### src/rtl/mem_requester.sv
// mem_requester: turns a 1-3 byte little-endian CPU read/write into single-byte RAM request/ready accesses.
// Define MEM_REQ_TIMEOUT_EN to abort a byte whose ram_data_ready wait reaches TIMEOUT_CYCLES.
`timescale 1ns/1ps
module mem_requester #(
  parameter int ADDR_WIDTH = 16,
  parameter int DATA_WIDTH = 8,
  parameter int TIMEOUT_CYCLES = 15
) (
  input  logic                  clk,
  input  logic                  rst,
  input  logic                  cpu_start,
  input  logic                  cpu_we,
  input  logic [1:0]            cpu_len,
  input  logic [ADDR_WIDTH-1:0] cpu_addr,
  input  logic [23:0]           cpu_wdata,
  output logic                  cpu_busy,
  output logic                  cpu_done,
  output logic [23:0]           cpu_rdata,
  output logic                  cpu_err,
  output logic                  ram_req_rdwr,
  output logic                  ram_we,
  output logic [ADDR_WIDTH-1:0] ram_addr,
  output logic [DATA_WIDTH-1:0] ram_data_in,
  input  logic [DATA_WIDTH-1:0] ram_data_out,
  input  logic                  ram_data_ready
);
  typedef enum logic [1:0] {IDLE, ISSUE, GAP, DONE} state_t;
  state_t state;
  logic lwe;
  logic [1:0] len, idx, nidx;
  logic [ADDR_WIDTH-1:0] base;
  logic [23:0] wdata;
`ifdef MEM_REQ_TIMEOUT_EN
  localparam int CW = $clog2(TIMEOUT_CYCLES + 1);
  logic [CW-1:0] wait_cnt;
`endif
  always_comb nidx = idx + 2'd1;
  always_ff @(posedge clk) begin
    if (rst) begin
      state <= IDLE;
      lwe <= 1'b0;
      len <= 2'd0;
      idx <= 2'd0;
      base <= '0;
      wdata <= '0;
      cpu_busy <= 1'b0;
      cpu_done <= 1'b0;
      cpu_rdata <= '0;
      cpu_err <= 1'b0;
      ram_req_rdwr <= 1'b0;
      ram_we <= 1'b0;
      ram_addr <= '0;
      ram_data_in <= '0;
`ifdef MEM_REQ_TIMEOUT_EN
      wait_cnt <= '0;
`endif
    end else begin
      cpu_done <= 1'b0;
      case (state)
        IDLE: if (cpu_start) begin
          lwe <= cpu_we;
          len <= (cpu_len == 2'd0) ? 2'd1 : cpu_len;
          base <= cpu_addr;
          wdata <= cpu_wdata;
          idx <= 2'd0;
          cpu_rdata <= '0;
          cpu_busy <= 1'b1;
          cpu_err <= 1'b0;
          ram_req_rdwr <= 1'b1;
          ram_we <= cpu_we;
          ram_addr <= cpu_addr;
          ram_data_in <= cpu_wdata[7:0];
`ifdef MEM_REQ_TIMEOUT_EN
          wait_cnt <= '0;
`endif
          state <= ISSUE;
        end
        ISSUE: if (ram_data_ready) begin
          if (!lwe) cpu_rdata[{idx, 3'b000} +: 8] <= ram_data_out;
          ram_req_rdwr <= 1'b0;
          ram_we <= 1'b0;
          state <= GAP;
        end
`ifdef MEM_REQ_TIMEOUT_EN
        else if (wait_cnt == CW'(TIMEOUT_CYCLES - 1)) begin
          ram_req_rdwr <= 1'b0;
          ram_we <= 1'b0;
          cpu_done <= 1'b1;
          cpu_err <= 1'b1;
          state <= DONE;
        end else wait_cnt <= wait_cnt + CW'(1);
`endif
        // ready may still be high from the previous byte, so GAP never looks at it
        GAP: if (idx == len - 2'd1) begin
          cpu_done <= 1'b1;
          state <= DONE;
        end else begin
          idx <= nidx;
          ram_req_rdwr <= 1'b1;
          ram_we <= lwe;
          ram_addr <= base + ADDR_WIDTH'(nidx);
          ram_data_in <= wdata[{nidx, 3'b000} +: 8];
`ifdef MEM_REQ_TIMEOUT_EN
          wait_cnt <= '0;
`endif
          state <= ISSUE;
        end
        DONE: begin
          cpu_busy <= 1'b0;
          cpu_err <= 1'b0;
          state <= IDLE;
        end
        default: state <= IDLE;
      endcase
    end
  end
endmodule

### config.mk
export PLATFORM = asap7
export DESIGN_NAME = mem_requester
export DESIGN_NICKNAME = d
export VERILOG_FILES = /design/src/rtl/mem_requester.sv
export SDC_FILE = /design/constraint.sdc
export NUM_CORES = 1
export LEC_CHECK = 0
export BUFFER_PORTS_ARGS = -buffer_cell BUFx3_ASAP7_75t_R
export CAP_MARGIN = 20
export CORE_MARGIN = 2
export CORE_UTILIZATION = 30
export CORNER = TC
export DETAILED_ROUTE_END_ITERATION = 8
export PLACE_DENSITY = 0.53
export SYNTH_ARGS = -nofsm -noshare
export SYNTH_HDL_FRONTEND = slang
export SYNTH_SLANG_ARGS = --single-unit
### constraint.sdc
# times in ps, capacitances in fF
create_clock -name clk -period 600 [get_ports clk]
set_clock_uncertainty 15 [all_clocks]
set_input_delay 120 -clock clk [delete_from_list [all_inputs] [get_ports clk]]
set_output_delay 120 -clock clk [all_outputs]
set_load 3 [all_outputs]
==> impl_metrics.json <==
{
  "ant_nets": 0,
  "drc": 0,
  "postCtsHoldBufs": 0,
  "fin_ws_ps": 163,
  "synth.distinct_cells": 31,
  "worst_pin_slew_ps": 168,
  "clock.fmax_mhz": 2290,
  "die_h_um": 19.5,
  "yosysTopAreaCellShare": 0.403,
  "min_path_type": "register to register",
  "diodes": 0,
  "start_util": 0.308,
  "wl_m3_um": 784,
  "drv_cap": 0,
  "overflow": 0,
  "drt_iter0_drc": 119,
  "cts_root_buf": "BUFx4",
  "final_hold_viol_count": 0,
  "period_share": 0.728,
  "row_count": 56,
  "syn-instance-count": 564,
  "clock-sinks": 99,
  "avgSynthCellArea_um2": 0.127,
  "dieArea_um2": 378,
  "dr_wl_m4_um": 149,
  "via_per_inst": 6.73,
  "dp_cells": 747,
  "cts_buffers": 9,
  "syn-num-nets": 620,
  "ff2ff_setup_slack_ps": 163,
  "grt_pass1_vias": 4912,
  "drtPass1Iterations": 4,
  "synth_ff_type": "DFFHQNx1",
  "relSlewSlack": 0.473,
  "synth_most_common_cell": "DFFHQNx1",
  "nets": 703,
  "die_w_um": 19.5,
  "path_max_fanout": 15,
  "ys_top_cells_by_area": "DFFHQNx1 (40%), OA211x2 (11%), NAND2x1 (7.6%)",
  "yosysWarnings": 1,
  "clk_pin_slew_worst_paths_ps": 29,
  "clockBufferDepth": 2,
  "tns_ps": 0,
  "cp-end-kind": "register",
  "wirelength_um": 1740,
  "required_ps": 649,
  "drive_gt1_frac": 0.429,
  "core_area_um2": 233,
  "synthesis.area_um2": 71.6,
  "post-route-util": 0.360,
  "min_period_ps": 437,
  "yosys_register_bits": 99,
  "final_cells": 764,
  "report.final.slew_viol_count": 0,
  "worstSetupStartpointType": "register",
  "crit_type": "register to register",
  "cp.arrival_ps": 486,
  "ys_seq_area_frac": 0.403,
  "gp_congestion": 0.526,
  "synthTopCellsByCount": "DFFHQNx1 (99), INVx1 (73), OA211x2 (65)",
  "grt_pass1_wl_um": 2680,
  "dp_hpwl_um": 1250,
  "p_leak_nw": 76.3,
  "power_density_mw_per_mm2": 5300,
  "wl_per_cell_um": 2.28,
  "irDropWorstVdd_mv": 1.27,
  "ioPinCount": 108,
  "holdWs_ps": 42.8,
  "rsz0062_at_grt": "no",
  "io_buffers": 106,
  "pre_cts_slack_ps": 166,
  "cts-htree-levels": 3,
  "area_growth_pct": 17.1,
  "wl_m2_um": 751,
  "finalSetupViolations": 0,
  "outcome": "finished clean",
  "clock_latency_ps": 68,
  "cts_tree": "done",
  "track_usage": 0.0548,
  "synth_top_cell_by_area": "DFFHQNx1",
  "cts_resized": 0,
  "postCtsSetupBuffers": 0,
  "async_reset_ff_frac": 0,
  "dr_total_vias": 5139,
  "grt_max_degree": 81
}
## sequential cells by signal, indices dropped and copies added, names as in the netlist, 2 cells and up
register	flops
cpu_rdata	24
ram_data_in	8
base	16
wdata	24
idx	2
state	2
ram_addr	16
len	2
## placed cells by master, fill, tap and decap left out, types with 3 or more instances in the layout
cell type,n
OR4x1,6
AOI21x1,9
XNOR2x2,6
OA211x2,65
NOR2x1,25
DFFHQNx1,99
BUFx4,9
NAND2x1,62
AND3x1,19
AOI211x1,7
INVx1,72
OAI21x1,7
OAI22x1,10
OA21x2,35
BUFx3,110
AO21x1,19
AO32x1,3
OR2x2,7
OR3x1,25
AND2x2,34
## report_power, final
part	internal [mW]	total [mW]	switching (mW)
logic	0.0465	0.0919	0.0453
clock network	0.0596	0.129	0.0691
registers	0.212	0.224	0.0119
total	0.318	0.445	0.126
## area by class of cell
cell class / instances / area [um^2]
clock buffers: 13 / 1.79
well taps: 112 / 3.27
clock inverters: 3 / 0.292
repair buffers: 111 / 9.94
inverters: 73 / 3.21
fillers: 1177 / 149
tie cells: 1 / 0.0437
flip-flops and latches: 99 / 28.9
multi-input cells: 352 / 36.5
## critical path, stage by stage, from the launching register on
cell and delay [ps]:
DFFHQNx1 112, XNOR2x2 55, FAx1 39, INVx1 38, OR5x1 71, OR4x1 43, OA211x2 37, OA21x2 24
## kinds of logic after synthesis
logic type,share of synthesized area
and+or+nand+nor,0.225
buffers and inverters,0.0871
other,0.000611
DFF,0.403
adders and majority gates,0.00285
AOI/OAI and AO/OA,0.259
xor gates and xnor gates,0.0228
## final timing paths
check                                start                         to  depth (start not counted)
setup / recovery       idx[1]$_SDFFE_PP0P_  ram_addr[13]$_SDFFE_PP0P_                          7
hold / removal    ram_addr[6]$_SDFFE_PP0P_   ram_addr[6]$_SDFFE_PP0P_                          1
setup reg to reg       idx[1]$_SDFFE_PP0P_  ram_addr[13]$_SDFFE_PP0P_                          7
hold reg to reg   ram_addr[6]$_SDFFE_PP0P_   ram_addr[6]$_SDFFE_PP0P_                          1
## stage by stage
step,power [mW],instance area [um^2]
after floorplan,0.301,71.6
after global placement,0.324,81.5
after detailed placement,0.325,81.5
after CTS,0.449,83.6
after global routing,0.460,83.9
final,0.445,83.9
## routing by layer
layer	share of wire	track usage
M6	0	0
M3	0.45	0.102
M7	0	0
M2	0.43	0.126
M4	0.086	0.0246
M5	0.032	0.0157
No activity file was read; power rests on OpenSTA's default activity.
